**config.mk**
```make
export PLATFORM = ihp-sg13g2
export DESIGN_NAME = fft_peak_detect
export DESIGN_NICKNAME = d
export VERILOG_FILES = /design/src/rtl/fft_peak_detect.sv
export SDC_FILE = /design/constraint.sdc
export NUM_CORES = 1
export LEC_CHECK = 0
export BUFFER_PORTS_ARGS = -buffer_cell sg13g2_buf_2
export CORE_ASPECT_RATIO = 1.75
export CORE_MARGIN = 35
export CORE_UTILIZATION = 45
export DETAILED_ROUTE_END_ITERATION = 10
export PLACE_DENSITY = 0.77
export REMOVE_ABC_BUFFERS = 1
export SYNTH_ARGS = -nofsm -noshare
export SYNTH_HDL_FRONTEND = slang
export SYNTH_SLANG_ARGS = --single-unit
export TNS_END_PERCENT = 5
```
**constraint.sdc**
```tcl
create_clock -name clk -period 3.6 [get_ports clk]
set_clock_uncertainty 0.2 [all_clocks]
set_input_delay 0.72 -clock clk [delete_from_list [all_inputs] [get_ports clk]]
set_output_delay 0.72 -clock clk [all_outputs]
set_load 0.005 [all_outputs]
```
**src/rtl/fft_peak_detect.sv**
```systemverilog
// Peak search over one frame of squared-modulus words read from a FIFO with one-cycle read latency.
// Reports the strongest non-DC bin, the word count, and whether the frame was cut off at MAX_LEN.
module fft_peak_detect #(
  parameter int SKIP_BINS = 2,
  parameter int MAX_LEN   = 4096  // must fit in the 13-bit frame_len
) (
  input  logic        clk,
  input  logic        rst_n,
  input  logic        start,
  output logic        busy,
  output logic        fifo_rd_en,
  input  logic [72:0] fifo_rd_data,
  input  logic        fifo_empty,
  output logic        peak_valid,
  output logic [11:0] peak_index,
  output logic [59:0] peak_mag,
  output logic [12:0] frame_len,
  output logic        frame_err
);

  typedef enum logic [1:0] {IDLE, READ, DONE} state_e;

  state_e      state_q;
  logic        busy_q;
  logic        dv_q;
  logic [59:0] best_mag_q, best_mag_d;
  logic [11:0] best_idx_q, best_idx_d;
  logic [12:0] count_q, count_d;
  logic        peak_valid_q;
  logic [11:0] peak_index_q;
  logic [59:0] peak_mag_q;
  logic [12:0] frame_len_q;
  logic        frame_err_q;

  logic        word_last;
  logic [11:0] word_idx;
  logic [59:0] word_mag;
  logic        eligible;
  logic        hit_max;
  logic        term;

  assign word_last = fifo_rd_data[72];
  assign word_idx  = fifo_rd_data[71:60];
  assign word_mag  = fifo_rd_data[59:0];

  // Strict compare keeps the earliest-arriving bin on ties.
  assign eligible = dv_q && ({20'd0, word_idx} >= 32'(SKIP_BINS)) && (word_mag > best_mag_q);

  always_comb begin
    best_mag_d = best_mag_q;
    best_idx_d = best_idx_q;
    count_d    = count_q;
    if (eligible) begin
      best_mag_d = word_mag;
      best_idx_d = word_idx;
    end
    if (dv_q && (count_q != 13'(MAX_LEN))) begin
      count_d = count_q + 13'd1;
    end
  end

  assign hit_max = (count_d == 13'(MAX_LEN));
  assign term    = dv_q && (word_last || hit_max);

  // The terminating word gates its own cycle's read so the next frame stays in the FIFO.
  assign fifo_rd_en = (state_q == READ) && !fifo_empty && !term;

  always_ff @(posedge clk or negedge rst_n) begin
    if (!rst_n) begin
      state_q      <= IDLE;
      busy_q       <= 1'b0;
      dv_q         <= 1'b0;
      best_mag_q   <= '0;
      best_idx_q   <= '0;
      count_q      <= '0;
      peak_valid_q <= 1'b0;
      peak_index_q <= '0;
      peak_mag_q   <= '0;
      frame_len_q  <= '0;
      frame_err_q  <= 1'b0;
    end else begin
      dv_q <= fifo_rd_en;
      case (state_q)
        IDLE: begin
          peak_valid_q <= 1'b0;
          if (start) begin
            best_mag_q <= '0;
            best_idx_q <= '0;
            count_q    <= '0;
            busy_q     <= 1'b1;
            state_q    <= READ;
          end
        end
        READ: begin
          best_mag_q <= best_mag_d;
          best_idx_q <= best_idx_d;
          count_q    <= count_d;
          if (term) begin
            state_q      <= DONE;
            peak_valid_q <= 1'b1;
            peak_index_q <= best_idx_d;
            peak_mag_q   <= best_mag_d;
            frame_len_q  <= count_d;
            frame_err_q  <= hit_max && !word_last;
          end
        end
        DONE: begin
          peak_valid_q <= 1'b0;
          busy_q       <= 1'b0;
          state_q      <= IDLE;
        end
        default: state_q <= IDLE;
      endcase
    end
  end

  assign busy       = busy_q;
  assign peak_valid = peak_valid_q;
  assign peak_index = peak_index_q;
  assign peak_mag   = peak_mag_q;
  assign frame_len  = frame_len_q;
  assign frame_err  = frame_err_q;

endmodule

```
After elaboration in Yosys (flattened, before gate mapping)
Index checks and enable logic that the tools add are counted.

Add/subtract/negate cells: 1. Muxes and demuxes: 16. Eq/ne operators: 6. Magnitude comparators: 2. Reductions and logical operators: 21.

Operator list (number): 60-bit 2-to-1 mux (2); 60-bit one-hot mux with 2 select lines (1); 60-bit > comparator (1); 13-bit 2-to-1 mux (2); 13-bit one-hot mux with 2 select lines (1); 12-bit 2-to-1 mux (2); 12-bit one-hot mux with 2 select lines (1); 13-bit by 1-bit adder with 13-bit output, second input constant (1); 13-bit equality test, second input constant (1); 13-bit inequality test, second input constant (1); 12-bit by 2-bit >= comparator with 1-bit output, second input constant (1); 2-bit AND reduction (5); 1-bit logical AND (7); 2-bit nonzero test (3); 2-bit 2-to-1 mux (2); 2-bit inequality test, second input constant (2); 1-bit one-hot mux with 2 select lines (2); 2-bit one-hot mux with 2 select lines (1); 1-bit zero test (3); 2-bit by 1-bit equality test with 1-bit output, second input constant (1); 2-bit equality test, second input constant (1); 2-bit zero test (1); 1-bit 2-to-1 mux (2); 2-bit OR reduction (1); 1-bit logical OR (1).

Register bits after elaboration: 176. Logic and storage cells: 57. Input bits: 77.

Logic depth before layout (Yosys ltp)
Gate-level depths: netlist of run 1.

Depth in word-level cells: 8. Gate-level depth with buffers: 13. Gate-level depth less buffers: 10.

Least setup slack after synthesis of run 1
No wires, ideal clock.

Path type: input port to flip-flop. Start: input fifo_rd_data[50]. End: register best_mag_q[48]. Stages on the path: 11. Buffers on the path: 3. Arrival: 2.036 ns. Path slack: 1.248 ns. Path through: inv_1 > a221oi_1 > nand4_1 > or3_1 > or4_1 > nand4_1 > buf_2 > and3_1 > buf_8 > buf_2 > a21o_1.

Word-level cells in the longest chain between the ends: 4.

RTL lines: from (decl) (RTL line 12) `input logic [72:0] fifo_rd_data,`; 60-bit > comparator (RTL line 47) `assign eligible = dv_q && ({20'd0, word_idx} >= 32'(SKIP_BINS)) && (word_mag > best_mag_q);`; 1-bit logical AND (RTL line 47); 60-bit 2-to-1 mux (RTL line 53) `if (eligible) begin`; 60-bit one-hot mux with 2 select lines (RTL line 83) `case (state_q)`; to (signal assigned) (RTL line 95) `best_mag_q <= best_mag_d;`; to (decl) (RTL line 26) `logic [59:0] best_mag_q, best_mag_d;`.

Every way passes these cells. A chain may end at the register's enable or synchronous reset.

Final worst setup path of run 1
Start: input fifo_rd_data[21]. End: register peak_mag_q[47] (netlist: peak_mag[47]).

Word-level cells in the longest chain between the ends: 3.

RTL lines: 60-bit > comparator (RTL line 47); 1-bit logical AND (RTL line 47); 60-bit 2-to-1 mux (RTL line 53); to (signal assigned) (RTL line 102) `peak_mag_q <= best_mag_d;`; to (decl) (RTL line 31) `logic [59:0] peak_mag_q;`.

Every way passes these cells.

==> results of run 1 <==
[flip-flops by register name (all words and copies together), names as in the netlist, 2 cells and up]
| register | flops |
|---|---|
| count_q | 13 |
| peak_index | 12 |
| best_idx_q | 12 |
| state_q | 2 |
| best_mag_q | 60 |
| peak_mag | 60 |
| frame_len | 13 |
[kinds of logic after synthesis]
logic type	count (synthesis)	synth area share
compound gates	395	0.255
simple gates	280	0.139
xor+xnor	33	0.0256
flops	176	0.461
buf+inv	256	0.119
[per-stage QoR]
step / power, mW / utilization / std cells / hold slack (ns)
2_1_floorplan: 5.64 / - / 1038 / 0.0689
3_3_place_gp: 6.79 / 0.490 / 1358 / 0.0697
3_5_place_dp: 6.85 / 0.490 / 1358 / 0.0747
4_1_cts: 8.87 / 0.530 / 1423 / 0.0823
5_1_grt: 9.31 / 0.530 / 1423 / 0.0967
6_report: 8.84 / 0.530 / 1423 / 0.0778
[routing by layer]
layer / routed length (microns) / vias up
Metal3: 19200 / 408
Metal4: 3270 / 0
Metal5: 0 / -
Metal2: 24500 / 4702
Metal1: - / 4858
[worst paths after layout]
kind | to | slack [ns]
min | frame_len[7] | 0.08
min in group asynchronous | count_q[8] | 0.41
max | peak_mag[47] | 0.58
max in group asynchronous | peak_index[1] | 1.96
min reg2reg | frame_len[7] | 0.08
max reg2reg | peak_mag[47] | 0.80
[power by group]
group	switching (mW)	total [mW]	internal, mW
Combinational	1.57	2.64	1.07
Clock	0.663	2.00	1.33
Sequential	0.348	4.20	3.85
[worst max-delay path, cell delays in order]
cell and delay (ns):
buf_2 0.09, xor2_1 0.12, nor4_2 0.28, nand4_1 0.36
nor3_1 0.17, a221oi_1 0.11, or4_1 0.20, nand4_1 0.10
buf_1 0.19, nor2_1 0.14, buf_1 0.20, buf_1 0.21
a221oi_1 0.17
[cells in the final DEF, fill, tap and decap left out, types with 14 or more instances in the layout]
| cell | n |
|---|---|
| a21oi_1 | 14 |
| inv_1 | 168 |
| o21ai_1 | 129 |
| nand3_1 | 76 |
| buf_1 | 154 |
| a21o_1 | 80 |
| nand4_1 | 20 |
| buf_8 | 33 |
| buf_16 | 16 |
| nor2b_1 | 30 |
| nor4_1 | 15 |
| nand2_1 | 49 |
| a221oi_1 | 160 |
| dfrbpq_1 | 176 |
| nand2b_1 | 32 |
| buf_2 | 166 |
| xnor2_1 | 22 |
[cell type report]
class | count | area [sq um] | area share
clock buffers | 49 | 1500 | 0.0699
clock inverters | 16 | 87.1 | 0.00405
inverters | 154 | 846 | 0.0393
multi-input cells | 708 | 7840 | 0.364
flip-flops and latches | 176 | 8620 | 0.401
repair buffers | 320 | 2620 | 0.122
==> metrics.yaml, run 1 <==
worstSetupStartpoint: "fifo_rd_data[21]"
synthToLayoutAreaGrowth_pct: 15.2
yosysTopAreaCell: "dfrbpq_1"
holdCritStartpoint: "frame_len[7]"
taps: 0
tritoncts: "built"
h-tree-depth: 5
die_y_microns: 340
maxSlewViolCount: 0
finalSetupViolCount: 0
setup.worst_path.start_class: "input pin"
grt_util_metal2: 0.210
endpoint_kind: "flip-flop"
postCtsHoldBufs: 0
reg2regPathDepth: 12
yosysMostFrequentCell: "dfrbpq_1"
vias_per_cell: 7.00
cts_buffers: 49
arrival_ns: 3.04
ioPinCount: 166
min_path_cells: 2
min_period_over_period: 0.839
layout-drive-gt1-share: 0.157
antenna_cells: 0
ys.flop_type: "dfrbpq_1"
nFillCells: 2343
cap_violations: 0
ir_drop_uv: 4800
period_minus_slack_ns: 3.02
port_buffers: 165
initial_core_util: 0.460
drt_iter0_markers: 887
status: "complete, but fails checks"
timing.rr.start: "best_mag_q[23]"
die-area_sq_um: 76100
core_area_sq_um: 40600
crit_fanout: 8
layout_setup_ws_ns: 0.578
grtUsagemetal3: 0.112
p_leak_nw: 1310
grt_pass1_wl_microns: 70000
grt_util_metal4: 0.00593
die_w_microns: 224
tightest_slew_ns: 0.372
final_area_sq_um: 21500
cp.required_ns: 3.62
avgSynthCellArea_sq_um: 16.4
num_rows: 70
postCtsSetupBuffers: 0
fin_nets: 1486
clock-root-buffer: "buf_8"
grt_max_degree: 17
synth_area_sq_um: 18700
clock-sinks: 176
violations: "max-fanout violations"
netlist_top_cells_count: "dfrbpq_1, a221oi_1, inv_1, o21ai_1, a21o_1"
grt.busiest_layer: "Metal2"
rsz0062_at_grt: "false"
worst-setup-path-type: "in -> reg"
netlist_instances: 1140
detailroute.via_count: 9968
max_freq_mhz: 331
hpwl_microns: 37200
drtAntennaViolNets: 0
yosys.area.top_type_share: 0.461
fanout_violations: 1
dr.pass1.iters: 5
clkTransAtPathRegs_ns: 0.03
dpl_cell_area_sq_um: 19900
grt_antenna_before_repair: 0
wl_per_cell_microns: 33.0
grt_pass1_vias: 9691
finalWirelength_microns: 47000
ctsResizeCount: 0
synth-seq-area-share: 0.461
yosys_warnings: 1
grt_usage: 0.0793
synth.distinct_cells: 36
clock_path_buffers: 3
place_congestion: 0.517
grt_overflow: 0
insertion_delay_ns: 0.39
ys_top_cells_by_area: "dfrbpq_1, a221oi_1, o21ai_1, a21o_1, inv_1"
hold_viol: 0
maxSlewHeadroom: 0.852
hold_class: "reg -> reg"
dp_slack_ns: 0.189
setup_tns_ns: 0
ys_ff_latch: 176
drc: 0
pwr_density_cell_nw_per_um2: 411
(Power assumes the default switching activity.)
==> inputs of run 2 (changes only) <==
- ABC_AREA: not set -> 1
- PLACE_DENSITY: 0.77 -> 0.8
- clock period: 3.6 -> 2.6 ns (I/O delays scaled with it)
==> run 2 against run 1 <==
  * The run ends with max-fanout violations, negative setup slack unresolved
  * Clock power increased by 38%
  * Hold slack improved by 0.0038 ns
  * Global-route usage shrank 0.32 points
  * Critical endpoint is now fifo_rd_en
==> metrics.yaml, run 2 <==
grt_overflow: 0  # unchanged
maxSlewHeadroom: 0.846  # -0.00582
grtUsagemetal3: 0.102  # -0.00961
die_w_microns: 219  # -2.3%
drtAntennaViolNets: 0  # unchanged
netlist_top_cells_count: "nand2_1, dfrbpq_1, inv_1, o21ai_1, nand3_1"
reg2reg_to: "state_q[0]"
hpwl_microns: 33700  # -9.2%
cap_violations: 0  # unchanged
layout-drive-gt1-share: 0.194  # +0.0365
p_sw_mw: 3.06  # +19%
synth-seq-area-share: 0.494  # +0.0325
p_leak_nw: 1190  # -8.8%
pwr_density_cell_nw_per_um2: 515  # +25%
critPathSlowestCell: "dfrbpq_2"
worstSetupStartpoint: "count_q[9]"
finalSetupViolCount: 2  # +2
netlist_instances: 1267  # +11%
rrSetupSlack_ns: -0.05  # -0.85 ns
clock-sinks: 176  # unchanged
tritoncts: "built"
mostFrequentLayoutCell: "nand2_1"
fanout_violations: 1  # unchanged
grt_pass1_vias: 9089  # -6.2%
path_common_cell: "nand2_2"
grt_util_metal2: 0.208  # -0.00199
synth.distinct_cells: 27  # -25%
power_frac_seq: 0.479  # +0.004
finalWirelength_microns: 42200  # -10%
grt.busiest_layer: "Metal2"
h-tree-depth: 5  # unchanged
violations: "max-fanout violations, negative setup slack"
core_area_sq_um: 38200  # -5.9%
avgSynthCellArea_sq_um: 13.8  # -16%
cts_buffers: 49  # unchanged
worst-setup-path-type: "reg -> out"
fin_nets: 1672  # +13%
hold_viol: 0  # unchanged
antenna_cells: 0  # unchanged
taps: 0  # unchanged
clkTransAtPathRegs_ns: 0.03  # about the same
arrival_ns: 2.06  # -0.98 ns
ioPinCount: 166  # unchanged
layout_setup_ws_ns: -0.180  # -0.758 ns
grt_usage: 0.0761  # -0.00318
drc: 0  # unchanged
rsz0062_at_grt: "true"
crit_chain: "nor2_1 -> nand2_1 -> nor2b_1 -> nand2_2 -> nand3_1 -> nand2_2 -> nor2_2 -> nand4_1 -> nor3_2 -> nand3_1 -> nor3_2 -> nand3_1 -> nand2_2 -> nand2_2 -> nand2_2 -> buf_1 -> nor2b_2 -> buf_2"
endpoint_kind: "output port"
multiInputGateArea_sq_um: 7310  # -6.7%
clock-root-buffer: "buf_8"
ys_ff_latch: 176  # unchanged
dr.pass1.iters: 5  # unchanged
grt_antenna_before_repair: 0  # unchanged
yosys.area.top_type_share: 0.494  # +0.0325
initial_core_util: 0.456  # -0.00337
yosysMostFrequentCell: "nand2_1"
num_rows: 68  # -2.9%
crit_fanout: 3  # -5
ys_top_cells_by_area: "dfrbpq_1, nand2_1, o21ai_1, nand3_1, inv_1"
yosysTopAreaCell: "dfrbpq_1"
insertion_delay_ns: 0.38  # about the same
grt_util_metal4: 0.00618  # +0.000256
critPathMaxStageDelay_ns: 0.19  # -0.17 ns
place_congestion: 0.504  # -2.6%
power_frac_clock: 0.250  # +0.024
timing.rr.start: "count_q[9]"
setup.worst_path.start_class: "flip-flop"
setup_tns_ns: -0.231  # -0.231 ns
switching_share: 0.278  # -0.0138
postCtsHoldBufs: 0  # unchanged
seq_area_sq_um: 8640  # +0.21%
combPwrFrac: 0.271  # -0.028
reg2regPathDepth: 28  # +16
period_minus_slack_ns: 2.78
hold_class: "reg -> reg"
detailroute.via_count: 9460  # -5.1%
port_buffers: 165  # unchanged
clock_path_buffers: 3  # unchanged
intPower_mw: 7.95  # +27%
critPathCapture: "fifo_rd_en"
cp.required_ns: 1.88  # -1.74 ns
ir_drop_uv: 8430  # +76%
yosys_warnings: 1  # unchanged
tightest_slew_ns: 0.387  # +0.0146 ns
synthToLayoutAreaGrowth_pct: 22.5
ys.flop_type: "dfrbpq_1"
grt_max_degree: 17  # unchanged
die_y_microns: 331  # -2.7%
max_freq_mhz: 360
drt_iter0_markers: 487  # -45%
vias_per_cell: 5.88  # -16%
die-area_sq_um: 72400  # -4.9%
min_period_over_period: 1.07
maxSlewViolCount: 0  # unchanged
wl_per_cell_microns: 26.2  # -20%
synth_area_sq_um: 17500  # -6.6%
dp_slack_ns: -0.177  # -0.366 ns
status: "complete, but fails checks"
nFillCells: 2098  # -10%
grt_pass1_wl_microns: 63200  # -9.8%
final_cell_mix: "nand2_1, buf_2, inv_1, dfrbpq_1, o21ai_1"
==> run 2: changes by cell type in the layout (fill, tap and decap cells not counted), sizes merged, moves of 22 or more <==
| cell | previous run | this run |
|---|---|---|
| a21o | 80 | 2 |
| a21oi | 14 | 43 |
| a221oi | 160 | 0 |
| buf | 369 | 391 |
| nand2 | 50 | 381 |
| nand3 | 76 | 101 |
| nor2 | 14 | 101 |
==> run 2: how the worst min path moves through the flow <==
stage                         to  slack, ns          from  cells after the start
floorplan              frame_err       0.07     frame_err                      2
global placement    frame_len[9]       0.07  frame_len[9]                      2
detailed placement  frame_len[9]       0.08  frame_len[9]                      2
CTS                 frame_len[9]       0.09  frame_len[9]                      2
global route        peak_mag[47]       0.09  peak_mag[47]                      2
finish              frame_len[9]       0.08  frame_len[9]                      2
==> run 2: metrics by stage <==
stage	utilization	power, mW	cells	instance area [sq um]	hold slack [ns]
CTS	0.555	11.0	1601	21200	0.0857
floorplan	-	6.91	1202	16800	0.0736
global route	0.559	11.6	1609	21400	0.0940
global placement	0.507	8.08	1507	19400	0.0743
detailed placement	0.507	8.19	1508	19400	0.0773
finish	0.559	11.0	1609	21400	0.0816
==> run 2: power by group through the flow <==
stage / clock (mW) / sequential (mW) / combinational, mW
after global placement: 0 / 5.28 / 2.80
after floorplan: 0 / 5.25 / 1.66
final: 2.76 / 5.28 / 2.98
after global routing: 2.89 / 5.34 / 3.38
after CTS: 2.77 / 5.28 / 2.97
after detailed placement: 0 / 5.30 / 2.88
==> run 2: routing by layer <==
metal | vias up | wire length (microns)
Metal2 | 4199 | 23300
Metal1 | 4856 | -
Metal3 | 405 | 15800
Metal4 | 0 | 3140
Metal5 | - | 0
==> run 2: final cells by class <==
cell class / instances / share of cell area
Inverter: 162 / 0.0412
Multi-Input combinational cell: 864 / 0.342
Timing Repair Buffer: 342 / 0.138
Clock inverter: 16 / 0.00407
Sequential cell: 176 / 0.404
Clock buffer: 49 / 0.0703
==> run 2: worst max-delay path, delay by kind of cell (launching register included) <==
| family | cells | cell delay [ns] |
|---|---|---|
| buffers and inverters | 2 | 0.16 |
| flip-flops | 1 | 0.19 |
| AND/OR/NAND/NOR | 16 | 1.32 |
==> run 2: cells by family (layout without fill, tap and decap cells) <==
kind of cell              count (synthesis)  count (layout)  synth area share
AOI/OAI and AO/OA                       211             211             0.112
xor gates and xnor gates                 18              18            0.0150
buffers and inverters                   227             569            0.0904
DFF                                     176             176             0.494
and+or+nand+nor                         635             635             0.289
==> run 2: repair_timing <==
action                     in CTS  in global routing
gates cloned                    0                  0
pin swaps                       7                 14
setup buffers                  28                 12
gates resized for setup         8                 38
setup endpoints to repair      49                 88
==> inputs of run 3 (changes only) <==
- PLACE_DENSITY: 0.8 -> 0.76
==> run 3 against run 2 <==
  * First-iteration DRC count grew 21%
  * Sequential power is essentially flat
  * Via count grew 1.7%
  * Cell area grew 1.3%
  * Critical endpoint unchanged
  * Flip-flop and latch count is the same
  * The run still ends with max-fanout violations, negative setup slack unresolved
  * Clock-buffer cell count is the same
  * Register-to-register slack lost 0.12 ns
  * Power shrank 0.16%
  * Hold slack gained 0.00084 ns
==> metrics.yaml, run 3 (synthesis results as in run 2) <==
clock_path_buffers: 3  # unchanged
metal4_wirelength_microns: 2570  # -18%
wl_metal3_microns: 16800  # +6.5%
ioPinCount: 166  # unchanged
endpoint_kind: "output port"
die_y_microns: 331  # unchanged
min_to: "peak_mag[48]"
clock-root-buffer: "buf_8"
final_cell_mix: "nand2_1, buf_2, inv_1, dfrbpq_1, buf_1"
drtAntennaViolNets: 0  # unchanged
pwr_density_cell_nw_per_um2: 508  # -1.4%
arrival_ns: 2.11  # +0.05 ns
finalSetupViolCount: 2  # unchanged
place_inst: 1513  # +0.33%
reg2regPathDepth: 27  # -3.6%
nFillCells: 2111  # +0.62%
drc: 0  # unchanged
status: "complete, but fails checks"
die_w_microns: 219  # unchanged
dr.pass1.iters: 5  # unchanged
postCtsHoldBufs: 0  # unchanged
postLayoutCoreUtil: 0.566  # +0.00721
maxSlewViolCount: 0  # unchanged
grt_antenna_before_repair: 0  # unchanged
min_period_over_period: 1.09  # +0.0197
layout-drive-gt1-share: 0.190  # -0.00346
tritoncts: "built"
worst-setup-path-type: "reg -> out"
mostFrequentLayoutCell: "nand2_1"
holdCritStartpoint: "peak_mag[48]"
switching_share: 0.277  # -0.00133
antenna_cells: 0  # unchanged
p_leak_nw: 1170  # -1.9%
critPathMaxStageDelay_ns: 0.19  # about the same
insertion_delay_ns: 0.38  # about the same
rrSetupSlack_ns: -0.17  # -0.12 ns
hpwl_microns: 33200  # -1.6%
wl_metal2_microns: 23500  # +1.0%
port_buffers: 165  # unchanged
period_minus_slack_ns: 2.83  # +0.0511 ns
taps: 0  # unchanged
max_freq_mhz: 353  # -1.8%
initial_core_util: 0.456  # unchanged
timing.rr.start: "count_q[1]"
path_common_cell: "nand2_2"
tightest_slew_ns: 0.382  # -0.00517 ns
core_area_sq_um: 38200  # unchanged
grt_overflow: 0  # unchanged
h-tree-depth: 5  # unchanged
setup_tns_ns: -0.403  # -0.172 ns
synthToLayoutAreaGrowth_pct: 24.1
drt_iter0_markers: 590  # +21%
dp_slack_ns: -0.0795  # +0.0979 ns
hold_class: "reg -> reg"
combPwrFrac: 0.271  # about the same
fin_nets: 1696  # +1.4%
p_sw_mw: 3.04  # -0.64%
fin_total_pwr_mw: 11.0  # -0.16%
die-area_sq_um: 72400  # unchanged
grt_pass1_vias: 9069  # -0.22%
ir_drop_uv: 13900  # +64%
layout_setup_ws_ns: -0.231  # -0.0511 ns
grt_usage: 0.0767  # +0.000610
intPower_mw: 7.95  # about the same
cap_violations: 0  # unchanged
setup.worst_path.start_class: "flip-flop"
violations: "max-fanout violations, negative setup slack"
power_frac_seq: 0.480  # about the same
detailroute.via_count: 9621  # +1.7%
critPathSlowestCell: "dfrbpq_2"
min_path_cells: 2  # unchanged
grt_max_degree: 17  # unchanged
grt_pass1_wl_microns: 63600  # +0.70%
vias_per_cell: 5.89  # +0.21%
clkTransAtPathRegs_ns: 0.03  # about the same
num_rows: 68  # unchanged
finalWirelength_microns: 42900  # +1.7%
clock-sinks: 176  # unchanged
hold_viol: 0  # unchanged
crit_chain: "nand3_1 -> nor2_2 -> nand2_2 -> nor2_2 -> nand2_2 -> buf_1 -> xnor2_1 -> nor3_2 -> nand3_1 -> nor3_2 -> nand3_1 -> buf_2 -> nand2_2 -> nand2_2 -> nand2_2 -> nor2b_2 -> buf_2"
crit_fanout: 3  # unchanged
cts_buffers: 49  # unchanged
power_frac_clock: 0.250  # about the same
rsz0062_at_grt: "true"
final_cells: 1633  # +1.5%
maxSlewHeadroom: 0.848  # +0.00206
fanout_violations: 1  # unchanged
wl_per_cell_microns: 26.3  # +0.17%
reg2reg_to: "frame_err"
place_congestion: 0.505  # +0.26%
cp.required_ns: 1.88  # about the same
[run 3: cell types whose count changed in the layout (fill, tap and decap cells not counted), sizes merged]
cell / before / now
buf: 391 / 415
[run 3: timing repair]
action	4_1_cts	5_1_grt
setup endpoints to repair	1	87
resized for setup	14	29
pin swaps	12	18
setup buffers	48	17
[run 3: how the worst max path moves through the flow]
stage	startpoint	end	slack (ns)	depth (start not counted)
after floorplan	state_q[0]	frame_err	-3.07	7
after global placement	fifo_rd_data[46]	peak_mag[47]	-0.05	16
after detailed placement	fifo_rd_data[46]	peak_mag[47]	-0.08	16
after CTS	count_q[0]	fifo_rd_en	-0.1	18
after global routing	count_q[1]	fifo_rd_en	-0.40	20
final	count_q[1]	fifo_rd_en	-0.23	17
[run 3: layout make-up]
| type | count | area, sq um | share of cell area |
|---|---|---|---|
| multi-input combinational | 864 | 7320 | 0.338 |
| clock buffer | 49 | 1500 | 0.0694 |
| clock inverter | 16 | 87.1 | 0.00402 |
| inverter | 162 | 882 | 0.0407 |
| timing repair buffer | 366 | 3240 | 0.149 |
| sequential | 176 | 8630 | 0.398 |
[run 3: layer usage]
layer,track usage,share of wire,vias up
Metal5,0,0.00028,-
Metal4,0.00264,0.060,2
Metal3,0.106,0.39,383
Metal2,0.210,0.55,4341
Metal1,-,-,4895
[run 3: critical path: cells and delay by family (launching register included)]
kind | cells | cell delay [ns]
buffers and inverters | 3 | 0.27
DFF | 1 | 0.19
and+or+nand+nor | 13 | 1.14
xor gates and xnor gates | 1 | 0.14
[run 3: power groups by stage]
stage                     sequential (mW)  clock [mW]  combinational, mW
final                                5.27        2.75               2.98
after global routing                 5.34        2.90               3.35
after CTS                            5.28        2.77               2.95
after detailed placement             5.30           0               2.90
after global placement               5.28           0               2.84
after floorplan                      5.25           0               1.66
[run 3: through the flow]
step           hold WS [ns]  cell area [sq um]
6_report             0.0825              21700
5_1_grt              0.0933              21700
4_1_cts              0.0860              21500
3_5_place_dp         0.0772              19500
3_3_place_gp         0.0752              19500
2_1_floorplan        0.0736              16800
